File: config.mk
export PLATFORM = ihp-sg13g2
export DESIGN_NAME = cmd_frame_ctrl_flat
export DESIGN_NICKNAME = d
export VERILOG_FILES = /design/src/rtl/cmd_frame_ctrl_pkg.sv /design/src/rtl/cmd_frame_ctrl_if.sv /design/src/rtl/cmd_frame_ctrl.sv /design/src/flat_wrapper.sv
export SDC_FILE = /design/constraint.sdc
export NUM_CORES = 1
export LEC_CHECK = 0
export BUFFER_PORTS_ARGS = -buffer_cell sg13g2_buf_2
export CAP_MARGIN = 0
export CORE_MARGIN = 25
export CORE_UTILIZATION = 53
export DETAILED_ROUTE_END_ITERATION = 8
export MAX_ROUTING_LAYER = Metal4
export PLACE_DENSITY = 0.8
export SYNTH_ARGS = -nofsm -noshare
export SYNTH_HDL_FRONTEND = slang
export SYNTH_SLANG_ARGS = --single-unit
export TNS_END_PERCENT = 20
File: constraint.sdc
create_clock -name CLK -period 1.3 [get_ports CLK]
set_clock_uncertainty 0.15 [all_clocks]
set_input_delay 0.065 -clock CLK [delete_from_list [all_inputs] [get_ports CLK]]
set_output_delay 0.065 -clock CLK [all_outputs]
set_load 0.05 [all_outputs]
File: src/rtl/cmd_frame_ctrl_pkg.sv
// Shared constants for the command-frame controller: default widths,
// frame opcodes, FSM state encoding and the ALU operand register addresses.
package cmd_frame_ctrl_pkg;

  // Default parameter values shared by the interface and the controller
  localparam int unsigned DEF_DATA_WIDTH = 8;
  localparam int unsigned DEF_ADDR_WIDTH = 4;
  localparam int unsigned DEF_FUN_WIDTH  = 4;

  // First byte of every frame selects the command
  localparam int unsigned OPC_WIDTH = 8;
  localparam logic [OPC_WIDTH-1:0] OPC_REG_WR  = 8'hAA;  // AA addr data
  localparam logic [OPC_WIDTH-1:0] OPC_REG_RD  = 8'hBB;  // BB addr
  localparam logic [OPC_WIDTH-1:0] OPC_ALU_OPS = 8'hCC;  // CC A B fun
  localparam logic [OPC_WIDTH-1:0] OPC_ALU_NOP = 8'hDD;  // DD fun

  // FSM state encoding
  localparam int unsigned ST_WIDTH = 3;
  localparam logic [ST_WIDTH-1:0] ST_IDLE     = 3'd0;
  localparam logic [ST_WIDTH-1:0] ST_WR_ADDR  = 3'd1;
  localparam logic [ST_WIDTH-1:0] ST_WR_DATA  = 3'd2;
  localparam logic [ST_WIDTH-1:0] ST_RD_ADDR  = 3'd3;
  localparam logic [ST_WIDTH-1:0] ST_OP_A     = 3'd4;
  localparam logic [ST_WIDTH-1:0] ST_OP_B     = 3'd5;
  localparam logic [ST_WIDTH-1:0] ST_ALU_FUN  = 3'd6;
  localparam logic [ST_WIDTH-1:0] ST_ALU_WAIT = 3'd7;

  // Register-file locations of the ALU operands
  localparam int unsigned OPND_A_ADDR = 0;
  localparam int unsigned OPND_B_ADDR = 1;

endpackage

File: src/rtl/cmd_frame_ctrl_if.sv
// Bundle between the command-frame controller and its surroundings.
//   RX_P_DATA/RX_D_VLD  : received UART byte and its one-cycle strobe
//   ALU_OUT_valid       : ALU result ready
//   Address/WrEn/RdEn/Wr_data : register-file access
//   ALU_FUN/ALU_EN/CLK_GATE_EN : ALU control
//   CMD_ERR             : illegal opcode / dropped byte pulse
// master = controller side, slave = environment (UART, register file, ALU).
interface cmd_frame_ctrl_if
  import cmd_frame_ctrl_pkg::*;
#(
  parameter int unsigned DATA_WIDTH = DEF_DATA_WIDTH,
  parameter int unsigned ADDR_WIDTH = DEF_ADDR_WIDTH,
  parameter int unsigned FUN_WIDTH  = DEF_FUN_WIDTH
) ();

  logic [DATA_WIDTH-1:0] RX_P_DATA;
  logic                  RX_D_VLD;
  logic                  ALU_OUT_valid;
  logic [ADDR_WIDTH-1:0] Address;
  logic                  WrEn;
  logic                  RdEn;
  logic [DATA_WIDTH-1:0] Wr_data;
  logic [FUN_WIDTH-1:0]  ALU_FUN;
  logic                  ALU_EN;
  logic                  CLK_GATE_EN;
  logic                  CMD_ERR;

  modport master (
    input  RX_P_DATA, RX_D_VLD, ALU_OUT_valid,
    output Address, WrEn, RdEn, Wr_data, ALU_FUN, ALU_EN, CLK_GATE_EN, CMD_ERR
  );

  modport slave (
    output RX_P_DATA, RX_D_VLD, ALU_OUT_valid,
    input  Address, WrEn, RdEn, Wr_data, ALU_FUN, ALU_EN, CLK_GATE_EN, CMD_ERR
  );

endinterface

File: src/rtl/cmd_frame_ctrl.sv
// Command-frame controller: parses UART byte frames into register-file
// writes/reads and ALU commands. One FSM plus registered outputs; every
// strobe appears exactly one cycle after the byte that completes it.
// Ports:
//   CLK   : system clock, rising edge
//   rst_n : asynchronous active-low reset (forces IDLE, all outputs 0)
//   bus   : cmd_frame_ctrl_if master modport (RX byte in, reg/ALU control out)
module cmd_frame_ctrl
  import cmd_frame_ctrl_pkg::*;
#(
  parameter int unsigned DATA_WIDTH = DEF_DATA_WIDTH,
  parameter int unsigned ADDR_WIDTH = DEF_ADDR_WIDTH,
  parameter int unsigned FUN_WIDTH  = DEF_FUN_WIDTH
) (
  input logic              CLK,
  input logic              rst_n,
  cmd_frame_ctrl_if.master bus
);

  logic [ST_WIDTH-1:0]   state_q,       state_d;
  logic [ADDR_WIDTH-1:0] addr_lat_q,    addr_lat_d;
  logic [ADDR_WIDTH-1:0] address_q,     address_d;
  logic [DATA_WIDTH-1:0] wr_data_q,     wr_data_d;
  logic [FUN_WIDTH-1:0]  alu_fun_q,     alu_fun_d;
  logic                  wr_en_q,       wr_en_d;
  logic                  rd_en_q,       rd_en_d;
  logic                  alu_en_q,      alu_en_d;
  logic                  clk_gate_en_q, clk_gate_en_d;
  logic                  cmd_err_q,     cmd_err_d;

  logic                  rx_vld;
  logic [DATA_WIDTH-1:0] rx_byte;
  logic [ADDR_WIDTH-1:0] rx_addr;
  logic [FUN_WIDTH-1:0]  rx_fun;

  assign rx_vld  = bus.RX_D_VLD;
  assign rx_byte = bus.RX_P_DATA;
  assign rx_addr = bus.RX_P_DATA[ADDR_WIDTH-1:0];
  assign rx_fun  = bus.RX_P_DATA[FUN_WIDTH-1:0];

  // Next-state and next-output logic
  always_comb begin
    state_d       = state_q;
    addr_lat_d    = addr_lat_q;
    address_d     = address_q;
    wr_data_d     = wr_data_q;
    alu_fun_d     = alu_fun_q;
    clk_gate_en_d = clk_gate_en_q;
    wr_en_d       = 1'b0;
    rd_en_d       = 1'b0;
    alu_en_d      = 1'b0;
    cmd_err_d     = 1'b0;

    case (state_q)
      ST_IDLE: begin
        if (rx_vld) begin
          if (rx_byte == DATA_WIDTH'(OPC_REG_WR)) begin
            state_d = ST_WR_ADDR;
          end else if (rx_byte == DATA_WIDTH'(OPC_REG_RD)) begin
            state_d = ST_RD_ADDR;
          end else if (rx_byte == DATA_WIDTH'(OPC_ALU_OPS)) begin
            state_d = ST_OP_A;
          end else if (rx_byte == DATA_WIDTH'(OPC_ALU_NOP)) begin
            state_d = ST_ALU_FUN;
          end else begin
            cmd_err_d = 1'b1;
          end
        end
      end

      // Address is only latched here; Address output moves with the strobe
      ST_WR_ADDR: begin
        if (rx_vld) begin
          addr_lat_d = rx_addr;
          state_d    = ST_WR_DATA;
        end
      end

      ST_WR_DATA: begin
        if (rx_vld) begin
          wr_en_d   = 1'b1;
          address_d = addr_lat_q;
          wr_data_d = rx_byte;
          state_d   = ST_IDLE;
        end
      end

      ST_RD_ADDR: begin
        if (rx_vld) begin
          rd_en_d   = 1'b1;
          address_d = rx_addr;
          state_d   = ST_IDLE;
        end
      end

      ST_OP_A: begin
        if (rx_vld) begin
          wr_en_d   = 1'b1;
          address_d = ADDR_WIDTH'(OPND_A_ADDR);
          wr_data_d = rx_byte;
          state_d   = ST_OP_B;
        end
      end

      ST_OP_B: begin
        if (rx_vld) begin
          wr_en_d   = 1'b1;
          address_d = ADDR_WIDTH'(OPND_B_ADDR);
          wr_data_d = rx_byte;
          state_d   = ST_ALU_FUN;
        end
      end

      // ALU_FUN output stays put until the next ALU command
      ST_ALU_FUN: begin
        if (rx_vld) begin
          alu_en_d      = 1'b1;
          alu_fun_d     = rx_fun;
          clk_gate_en_d = 1'b1;
          state_d       = ST_ALU_WAIT;
        end
      end

      // Bytes arriving while the ALU is busy are dropped and flagged
      ST_ALU_WAIT: begin
        if (rx_vld) begin
          cmd_err_d = 1'b1;
        end
        if (bus.ALU_OUT_valid) begin
          clk_gate_en_d = 1'b0;
          state_d       = ST_IDLE;
        end
      end

      default: begin
        state_d = ST_IDLE;
      end
    endcase
  end

  // State and output registers
  always_ff @(posedge CLK or negedge rst_n) begin
    if (!rst_n) begin
      state_q       <= ST_IDLE;
      addr_lat_q    <= '0;
      address_q     <= '0;
      wr_data_q     <= '0;
      alu_fun_q     <= '0;
      wr_en_q       <= 1'b0;
      rd_en_q       <= 1'b0;
      alu_en_q      <= 1'b0;
      clk_gate_en_q <= 1'b0;
      cmd_err_q     <= 1'b0;
    end else begin
      state_q       <= state_d;
      addr_lat_q    <= addr_lat_d;
      address_q     <= address_d;
      wr_data_q     <= wr_data_d;
      alu_fun_q     <= alu_fun_d;
      wr_en_q       <= wr_en_d;
      rd_en_q       <= rd_en_d;
      alu_en_q      <= alu_en_d;
      clk_gate_en_q <= clk_gate_en_d;
      cmd_err_q     <= cmd_err_d;
    end
  end

  assign bus.Address     = address_q;
  assign bus.WrEn        = wr_en_q;
  assign bus.RdEn        = rd_en_q;
  assign bus.Wr_data     = wr_data_q;
  assign bus.ALU_FUN     = alu_fun_q;
  assign bus.ALU_EN      = alu_en_q;
  assign bus.CLK_GATE_EN = clk_gate_en_q;
  assign bus.CMD_ERR     = cmd_err_q;

endmodule
File: src/flat_wrapper.sv
// flat-port wrapper written by rule: the top's interface ports become plain ports
module cmd_frame_ctrl_flat import cmd_frame_ctrl_pkg::*;
#(
  parameter int unsigned DATA_WIDTH = DEF_DATA_WIDTH,
  parameter int unsigned ADDR_WIDTH = DEF_ADDR_WIDTH,
  parameter int unsigned FUN_WIDTH  = DEF_FUN_WIDTH
)
  (CLK, rst_n, bus_RX_P_DATA, bus_RX_D_VLD, bus_ALU_OUT_valid, bus_Address, bus_WrEn, bus_RdEn, bus_Wr_data, bus_ALU_FUN, bus_ALU_EN, bus_CLK_GATE_EN, bus_CMD_ERR);
  cmd_frame_ctrl_if #(.DATA_WIDTH(DATA_WIDTH), .ADDR_WIDTH(ADDR_WIDTH), .FUN_WIDTH(FUN_WIDTH)) bus_i ();
  input logic CLK;
  input logic rst_n;
  input wire logic [$bits(bus_i.RX_P_DATA)-1:0] bus_RX_P_DATA;
  input wire logic [$bits(bus_i.RX_D_VLD)-1:0] bus_RX_D_VLD;
  input wire logic [$bits(bus_i.ALU_OUT_valid)-1:0] bus_ALU_OUT_valid;
  output wire logic [$bits(bus_i.Address)-1:0] bus_Address;
  output wire logic [$bits(bus_i.WrEn)-1:0] bus_WrEn;
  output wire logic [$bits(bus_i.RdEn)-1:0] bus_RdEn;
  output wire logic [$bits(bus_i.Wr_data)-1:0] bus_Wr_data;
  output wire logic [$bits(bus_i.ALU_FUN)-1:0] bus_ALU_FUN;
  output wire logic [$bits(bus_i.ALU_EN)-1:0] bus_ALU_EN;
  output wire logic [$bits(bus_i.CLK_GATE_EN)-1:0] bus_CLK_GATE_EN;
  output wire logic [$bits(bus_i.CMD_ERR)-1:0] bus_CMD_ERR;
  assign bus_i.RX_P_DATA = bus_RX_P_DATA;
  assign bus_i.RX_D_VLD = bus_RX_D_VLD;
  assign bus_i.ALU_OUT_valid = bus_ALU_OUT_valid;
  assign bus_Address = bus_i.Address;
  assign bus_WrEn = bus_i.WrEn;
  assign bus_RdEn = bus_i.RdEn;
  assign bus_Wr_data = bus_i.Wr_data;
  assign bus_ALU_FUN = bus_i.ALU_FUN;
  assign bus_ALU_EN = bus_i.ALU_EN;
  assign bus_CLK_GATE_EN = bus_i.CLK_GATE_EN;
  assign bus_CMD_ERR = bus_i.CMD_ERR;
  cmd_frame_ctrl #(.DATA_WIDTH(DATA_WIDTH), .ADDR_WIDTH(ADDR_WIDTH), .FUN_WIDTH(FUN_WIDTH)) u_core (.CLK(CLK), .rst_n(rst_n), .bus(bus_i));
endmodule
==> results.yml, run 1 <==
outcome:
  status: "complete, no violations"
floorplanning:
  die_w_um: 117
  die_area_mm2: 0.0137
  tap_cells: 0
  floorplan.initialDensity: 0.557
  core_mm2: 0.00426
  ioPinCount: 33
  rows: 17
  dieHeight_um: 117
timing:
  setup_ws_ps: 75.8
  clock.fmax_mhz: 817
  fin_crit_sh: 0.942
  rsz0062_at_grt: "no"
  slew_violations: 0
  setup_viol: 0
  finalHoldViolations: 0
  hold_slack_ps: 161
  finalSetupTns_ps: 0
  min_period_ps: 1220
  worst_pin_slew_ps: 246
  slew_headroom: 0.902
  drv_fanout: 0
global_route:
  grt_pass1_vias: 1115
  grt_pass1_wl_mm: 7.45
  grt_overflow: 0
  grt_max_degree: 9
  grt_util_all_layers: 0.0690
  use_metal4: 0
  grtUsagemetal3: 0.0697
  busiest_layer: "Metal2"
  use_metal2: 0.137
  antenna_found_initial: 0
logic_synthesis:
  synth_area_mm2: 0.00237
  synth_fp_nets: 130
  syn_area_per_cell_um2: 20.1
  ys_ff_latch: 28
  synthCells: 118
  synth_cell_types: 26
  ys_warn_count: 1
  synth-seq-area-share: 0.578
detailed_routing:
  drc: 0
  drt_iter0_markers: 59
  wl_metal4_um: 88
  routed_wl_mm: 4.74
  drt_pass1_iterations: 4
  via_count: 1046
  metal3_length_mm: 1.82
  viasPerCell: 6.05
  antenna_left: 0
  wl_per_cell_um: 27.4
  metal2_length_mm: 2.83
placement:
  hpwl_mm: 3.76
  place_congestion: 0.622
  dp_cells: 157
  preCtsSetupSlack_ps: 109
  port-buffer-count: 32
final_layout:
  antenna_cells: 0
  final_cell_mix: "buf_2 (39), dfrbpq_1 (27), mux2_1 (17)"
  area_growth_pct: 24.0
  layout_commonest_cell: "buf_2"
  fin_nets: 187
  nFillCells: 200
  instances_no_fill: 173
  drive_above_1_share: 0.243
clock_network:
  cts_sinks: 28
  path_clk_slew_ps: 80
  root_buffer: "buf_2"
  clock_path_buffers: 2
  cts_tree: "done"
  clkLatencyLatePin_ps: 220
  h-tree-depth: 2
  cts_setup_buffers: 0
  cts_buffers: 5
run:
  drv_cap: 0
worst_setup_path:
  cp.arrival_ps: 1160
  cp_max_fo: 6
  cp.required_ps: 1230
  cp-end-kind: "register"
  worst-setup-path-type: "input port to register"
  startpoint_type: "input port"
  r2r_slack_ps: 110
power_and_ir_drop:
  peakVddDrop_mv: 4.56
  leakagePower_nw: 102
  power_density_mw_per_mm2: 1140
hold_path:
  hold_class: "register to register"
[timing repair]
action	4_1_cts	5_1_grt
setup endpoints to repair	0	2
hold buffers	11	0
endpoints found under the hold margin	27	0
resized for setup	0	1
[critical path, cell delays in order]
cell and delay (ps):
dlygate4sd3_1 360, buf_2 110, nor2_1 130, a22oi_1 170, or3_1 190, a221oi_1 140
[stage by stage]
step | cell area (um^2) | util | power (mW)
final | 2940 | 0.691 | 3.35
after global routing | 2940 | 0.691 | 3.52
after CTS | 2940 | 0.691 | 3.37
after detailed placement | 2710 | 0.638 | 3.11
after global placement | 2710 | 0.638 | 3.06
after floorplan | 2370 | - | 2.72
[routing by layer]
metal   vias to the layer above  share of wire
Metal1                      551              -
Metal2                      470           0.60
Metal3                       25           0.38
Metal4                        0          0.019
Metal5                        -              0
[logic make-up (layout without fill, tap and decap cells)]
kind of cell / count (synthesis) / in the layout / share of synthesized area
AND/OR/NAND/NOR: 41 / 41 / 0.160
buffers and inverters: 10 / 65 / 0.0344
flip-flops: 28 / 28 / 0.578
XOR/XNOR: 1 / 1 / 0.00612
multiplexers: 17 / 17 / 0.130
AO/OA/AOI/OAI: 21 / 21 / 0.0910
[registers in the layout (all words and copies together) (netlist names)]
signal	count
u_core.bus.ALU_FUN	4
u_core.bus.Address	4
u_core.bus.RdEn	1
u_core.state_q	3
u_core.bus.Wr_data	8
u_core.bus.CLK_GATE_EN	1
u_core.bus.WrEn	1
u_core.bus.CMD_ERR	1
u_core.bus.ALU_EN	1
u_core.addr_lat_q	4
[cell type report]
class                           instances  area, um^2  share of cell area
Sequential cell                        28        1370               0.467
Inverter                                5        27.2             0.00925
Clock buffer                            5        45.4              0.0154
Multi-Input combinational cell         80         918               0.312
Timing Repair Buffer                   55         577               0.196
[worst paths after layout]
path	start	end	depth (start not counted)
max	bus_RX_P_DATA[2]	u_core.state_q[1]$_DFFE_PN0P_	6
min	u_core.bus.Address[0]$_DFFE_PN0P_	u_core.bus.Address[0]$_DFFE_PN0P_	2
max in group asynchronous	rst_n	u_core.addr_lat_q[0]$_DFFE_PN0P_	4
max reg2reg	u_core.state_q[1]$_DFFE_PN0P_	u_core.state_q[1]$_DFFE_PN0P_	5
min reg2reg	u_core.bus.Address[0]$_DFFE_PN0P_	u_core.bus.Address[0]$_DFFE_PN0P_	2
min in group asynchronous	rst_n	u_core.bus.Wr_data[4]$_DFFE_PN0P_	2
[power breakdown]
group / switching (mW) / internal (mW) / total [mW]
registers: 0.132 / 1.66 / 1.80
clock network: 0.167 / 0.0776 / 0.245
logic: 0.807 / 0.504 / 1.31
total: 1.11 / 2.25 / 3.35
[synthesized netlist by cell type]
master,instances,area (um^2)
dfrbpq_1,28,1370
mux2_1,17,308
nand3_1,9,81.6
o21ai_1,8,72.6
a21oi_1,6,54.4
nand2_1,6,43.5
nor2_1,6,43.5
inv_1,5,27.2
nor2b_1,4,36.3
a21o_1,3,38.1
and2_1,3,27.2
nand2b_1,3,27.2
a221oi_1,2,29.0
a22oi_1,2,21.7
buf_2,2,18.1
buf_4,2,29.0
nand3b_1,2,25.4
or2_1,2,18.1
and3_1,1,12.7
buf_1,1,7.26
nand4_1,1,10.9
nor3_1,1,9.07
nor3_2,1,16.3
or3_1,1,12.7
or4_1,1,14.5
xnor2_1,1,14.5
Note: power is estimated with default switching activity, not from simulation.
==> inputs of run 2 (changes only) <==
--- a/config.mk
+++ b/config.mk
@@ -10,8 +10,8 @@
 export CORE_MARGIN = 25
 export CORE_UTILIZATION = 53
 export DETAILED_ROUTE_END_ITERATION = 8
-export MAX_ROUTING_LAYER = Metal4
 export PLACE_DENSITY = 0.8
+export SETUP_SLACK_MARGIN = 0.3
 export SYNTH_ARGS = -nofsm -noshare
 export SYNTH_HDL_FRONTEND = slang
 export SYNTH_SLANG_ARGS = --single-unit
==> run 2 against run 1 <==
  * Critical path depth decreased by 1
  * The flow now finishes with violations (negative hold slack)
  * Sequential power about the same
  * Critical path type is now register to register
  * Non-clock buffer count increased by 12
  * Critical endpoint is now u_core.state_q[2]$_DFFE_PN0P_
  * Setup slack improved by 85 ps
  * Combinational power increased by 7%
  * Cell area increased by 6.2%
  * Core utilization increased by 4.3 points
  * Final cell count increased by 8.7%
==> results.yml, run 2 (same netlist as run 1, synthesis figures left out) <==
timing:
  finalHoldViolations: 1
  finalSetupTns_ps: 0
  slew_violations: 0
  worst_pin_slew_ps: 257
  clock.fmax_mhz: 878
  slew_headroom: 0.898
  hold_slack_ps: -10.1
  setup_viol: 0
  drv_fanout: 0
  fin_crit_sh: 0.876
  rsz0062_at_grt: "yes"
  min_period_ps: 1140
power_and_ir_drop:
  intPower_mw: 2.34
  peakVddDrop_mv: 10.9
  power_density_mw_per_mm2: 1120
  pwr-share-clk: 0.081
  leakagePower_nw: 93.0
  sw_frac_of_total: 0.330
  comb_power_share: 0.400
  pwr-share-seq: 0.519
  switchingPower_mw: 1.15
global_route:
  grt_overflow: 0
  grt_pass1_vias: 1152
  grt_pass1_wl_mm: 8.06
  grt_util_all_layers: 0.0539
  grt_max_degree: 9
  antenna_found_initial: 0
worst_setup_path:
  startpoint_type: "register"
  worst-setup-path-type: "register to register"
  cp-end-kind: "register"
  cp.required_ps: 1240
  cp_max_fo: 5
  cp.arrival_ps: 1080
detailed_routing:
  viasPerCell: 6.24
  via_count: 1174
  antenna_left: 0
  routed_wl_mm: 5.30
  drt_iter0_markers: 85
  drc: 0
  drt_pass1_iterations: 4
  wl_per_cell_um: 28.2
floorplanning:
  tap_cells: 0
  die_w_um: 117
  rows: 17
  die_area_mm2: 0.0137
  floorplan.initialDensity: 0.557
  ioPinCount: 33
  dieHeight_um: 117
  core_mm2: 0.00426
placement:
  port-buffer-count: 32
  place_congestion: 0.502
  hpwl_mm: 3.72
  place_area_mm2: 0.00269
final_layout:
  drive_above_1_share: 0.261
  layout_commonest_cell: "buf_2"
  antenna_cells: 0
  area_growth_pct: 31.8
  final_cell_mix: "buf_2 (39), dfrbpq_1 (25), buf_1 (18)"
  largest_reg_flops: 8
  fin_nets: 199
  fin_util: 0.734
  design_area_mm2: 0.00312
clock_network:
  cts_buffers: 5
  cts_sinks: 28
  path_clk_slew_ps: 90
  root_buffer: "buf_2"
  clock_path_buffers: 2
  cts_tree: "done"
  hold_buffers: 15
  clkLatencyLatePin_ps: 220
  h-tree-depth: 2
outcome:
  status: "complete, but fails checks"
  violations: "negative hold slack"
hold_path:
  hold_class: "input port to register"
run:
  drv_cap: 0
[run 2: cell types whose count changed in the layout (fill, tap and decap cells not counted), sizes merged]
cell	previous run	this run
buf	49	60
dlygate4sd3	11	15
[run 2: worst paths after layout]
check	cells after the start	from	endpoint	slack [ps]
worst max-delay path	5	u_core.state_q[2]$_DFFE_PN0P_	u_core.state_q[2]$_DFFE_PN0P_	160
worst min-delay path	3	bus_RX_D_VLD	u_core.bus.ALU_EN$_DFF_PN0_	-10
worst max register to register	5	u_core.state_q[2]$_DFFE_PN0P_	u_core.state_q[2]$_DFFE_PN0P_	160
worst min register to register	2	u_core.bus.Address[0]$_DFFE_PN0P_	u_core.bus.Address[0]$_DFFE_PN0P_	170
max in group asynchronous	3	rst_n	u_core.bus.Address[2]$_DFFE_PN0P_	400
min in group asynchronous	2	rst_n	u_core.bus.CLK_GATE_EN$_DFFE_PN0P_	290
[run 2: what timing repair did]
action / in CTS / in global routing
gates resized for setup: 8 / 0
pin swaps: 5 / 1
setup endpoints to repair: 23 / 27
setup buffers: 9 / 1
hold endpoints to repair: 27 / 1
[run 2: layer usage]
| metal | share of wire | routed length, um | track usage |
|---|---|---|---|
| Metal5 | 0.0011 | 6 | 0 |
| Metal4 | 0.024 | 126 | 0 |
| Metal3 | 0.41 | 2150 | 0.0780 |
| Metal2 | 0.57 | 3010 | 0.146 |
[run 2: area by class of cell]
class	count	area, um^2
multi-input combinational	80	929
inverter	5	27.2
timing repair buffer	67	724
clock buffer	8	67.1
sequential	28	1380
fill	189	1130
[run 2: stage by stage]
step / worst slack [ps] / power (mW) / cells
after floorplan: 228 / 2.75 / 118
after global placement: 162 / 3.07 / 155
after detailed placement: 122 / 3.11 / 155
after CTS: 187 / 3.48 / 187
after global routing: 104 / 3.64 / 188
final: 161 / 3.49 / 188
[run 2: critical path: stages, from the launching register on]
cell and delay (ps):
dfrbpq_2 240, buf_2 110, nand3_1 110, mux2_1 190, nand3b_1 100, o21ai_1 120
[run 2: power by group through the flow]
stage / Sequential, mW / Clock [mW] / Combinational, mW
after floorplan: 2.23 / 0 / 0.522
after global routing: 1.84 / 0.317 / 1.49
after CTS: 1.81 / 0.285 / 1.39
after global placement: 1.82 / 0 / 1.25
after detailed placement: 1.83 / 0 / 1.28
final: 1.81 / 0.283 / 1.40
==> inputs of run 3 (changes only) <==
--- a/config.mk
+++ b/config.mk
@@ -5,8 +5,9 @@
 export SDC_FILE = /design/constraint.sdc
 export NUM_CORES = 1
 export LEC_CHECK = 0
+export ABC_AREA = 1
 export BUFFER_PORTS_ARGS = -buffer_cell sg13g2_buf_2
-export CAP_MARGIN = 0
+export CAP_MARGIN = 20
 export CORE_MARGIN = 25
 export CORE_UTILIZATION = 53
 export DETAILED_ROUTE_END_ITERATION = 8
==> run 3 against run 2 <==
  * The flow now finishes without violations
  * Count of clock-buffer cells in the layout shrank 3
  * Core utilization decreased by 1.6 points
  * Die area increased by 1.7%
  * Final cell count increased by 13%
==> results.yml, run 3 <==
placement:
  dp_cells: 188
  port-buffer-count: 32
  hpwl_mm: 3.82
  place_congestion: 0.520
worst_setup_path:
  path_cells: "nand2_2 > nor2_2 > nand2_2 > o21ai_1 > inv_2 > a21oi_2 > nand2_1 > nand2_1"
  rr_startpoint: "u_core.state_q[2]$_DFFE_PN0P_"
  startpoint_type: "register"
  cp-end-kind: "register"
  worst-setup-path-type: "register to register"
  cp.arrival_ps: 1030
  reg2reg_depth: 8
  cp.required_ps: 1240
  startpoint: "u_core.state_q[2]$_DFFE_PN0P_"
  r2r-end: "u_core.state_q[1]$_DFFE_PN0P_"
  cpPeakStageDelay_ps: 220
  cp_max_fo: 4
  r2r_slack_ps: 210
  cp_slowest_cell: "dfrbpq_2"
final_layout:
  fin_nets: 227
  area_growth_pct: 27.0
  nFillCells: 214
  largest_reg_flops: 8
  instances_no_fill: 213
  layout_commonest_cell: "buf_2"
  drive_above_1_share: 0.305
  final_cell_mix: "buf_2 (38), nand2_1 (30), dfrbpq_1 (25)"
  register_area_mm2: 0.00138
  fin_util: 0.718
  antenna_cells: 0
  multi_input_area_um2: 896
logic_synthesis:
  yosys.cell_count.top_type: "nand2_1"
  synth_cell_types: 23
  syn_area_per_cell_um2: 16.1
  ys_ff_latch: 28
  synth_fp_nets: 164
  synth-seq-area-share: 0.562
  synthCells: 152
  synth_ff_type: "dfrbpq_1"
  synth_top_area_cell: "dfrbpq_1"
  ys_top_cells_by_count: "nand2_1 (31), dfrbpq_1 (28), nor2_1 (19)"
  ys_warn_count: 1
  synth_area_leaders: "dfrbpq_1 (56%), nand2_1 (9.2%), nor2_1 (5.7%)"
  synth_area_mm2: 0.00244
  synth_top_area_share: 0.562
hold_path:
  hold_class: "input port to register"
  hold_start: "bus_RX_P_DATA[2]"
  holdPathStages: 5
  whs_endpoint: "u_core.bus.Address[2]$_DFFE_PN0P_"
detailed_routing:
  drt_iter0_markers: 71
  via_count: 1214
  viasPerCell: 5.70
  wl_per_cell_um: 24.2
  drc: 0
  drt_pass1_iterations: 4
  antenna_left: 0
  routed_wl_mm: 5.15
clock_network:
  path_clk_slew_ps: 80
  clock_path_buffers: 2
  clkLatencyLatePin_ps: 200
  cts_tree: "done"
  root_buffer: "buf_2"
  cts_buffers: 5
  cts_sinks: 28
  h-tree-depth: 2
timing:
  worst_pin_slew_ps: 234
  setup_viol: 0
  slew_headroom: 0.906
  clock.fmax_mhz: 918
  finalSetupTns_ps: 0
  min_period_ps: 1090
  hold_slack_ps: 12.6
  fin_crit_sh: 0.838
  slew_violations: 0
  drv_fanout: 0
  rsz0062_at_grt: "yes"
  finalHoldViolations: 0
global_route:
  grt_pass1_wl_mm: 8.24
  antenna_found_initial: 0
  grt_max_degree: 9
  grt_pass1_vias: 1237
  grt_overflow: 0
  grt_util_all_layers: 0.0540
run:
  drv_cap: 0
floorplanning:
  dieHeight_um: 118
  die_area_mm2: 0.0139
  floorplan.initialDensity: 0.565
  die_w_um: 118
  tap_cells: 0
  ioPinCount: 33
  rows: 17
  core_mm2: 0.00432
power_and_ir_drop:
  power_mw: 3.59
  leakagePower_nw: 93.9
  power_density_mw_per_mm2: 1160
  peakVddDrop_mv: 7.71
outcome:
  status: "complete, no violations"
[run 3: changes by cell type after synthesis, sizes merged, moves of 3 or more]
cell,previous run,this run
mux2,17,3
and2,3,0
o21ai,8,11
nand2b,3,0
inv,5,22
nand2,6,36
nor2b,4,0
nor2,6,22
[run 3: how the worst max path moves through the flow]
stage	to	slack (ps)
after detailed placement	u_core.bus.Wr_data[2]$_DFFE_PN0P_	110
after global placement	u_core.bus.Wr_data[0]$_DFFE_PN0P_	200
after CTS	u_core.state_q[2]$_DFFE_PN0P_	260
after floorplan	u_core.state_q[1]$_DFFE_PN0P_	310
after global routing	u_core.state_q[1]$_DFFE_PN0P_	160
final	u_core.state_q[1]$_DFFE_PN0P_	210
[run 3: repair_timing]
item | 4_1_cts | 5_1_grt
setup endpoints to repair | 26 | 24
setup buffers | 6 | 3
endpoints found under the hold margin | 22 | 0
pin swaps | 2 | 6
gates resized for setup | 4 | 6
hold buffers | 11 | 0
[run 3: critical path, delay by kind of cell, from the launching register on]
| kind | cells | cell delay [ps] |
|---|---|---|
| AND/OR/NAND/NOR | 5 | 350 |
| flip-flops | 1 | 220 |
| AO/OA/AOI/OAI | 2 | 180 |
| buffers and inverters | 1 | 70 |
[run 3: final cells by class]
type,instances,share of cell area
clock buffer,5,0.0146
multi-input combinational,98,0.289
inverter,22,0.0445
timing repair buffer,60,0.207
sequential,28,0.444
[run 3: cell families after synthesis]
| kind of cell | after synthesis | share of synthesized area |
|---|---|---|
| compound gates | 22 | 0.0884 |
| xor+xnor | 1 | 0.00595 |
| buf+inv | 26 | 0.0781 |
| flops | 28 | 0.562 |
| mux | 3 | 0.0223 |
| simple gates | 72 | 0.243 |
[run 3: power by group]
group          internal (mW)  switching [mW]  total (mW)
Combinational          0.502           0.997        1.50
Sequential              1.70           0.152        1.85
Clock                 0.0776           0.163       0.241
[run 3: through the flow]
stage / setup slack, ps / instance area, um^2
after floorplan: 307 / 2440
after CTS: 261 / 3040
final: 210 / 3100
after global placement: 200 / 2750
after detailed placement: 112 / 2750
after global routing: 159 / 3100
[run 3: metal layers]
metal	GRT usage	part of all wire	wire length (um)	vias to the layer above
Metal5	0	0	0	-
Metal4	0	0.039	199	0
Metal3	0.0756	0.39	2010	38
Metal2	0.149	0.57	2940	550
Metal1	-	-	-	626
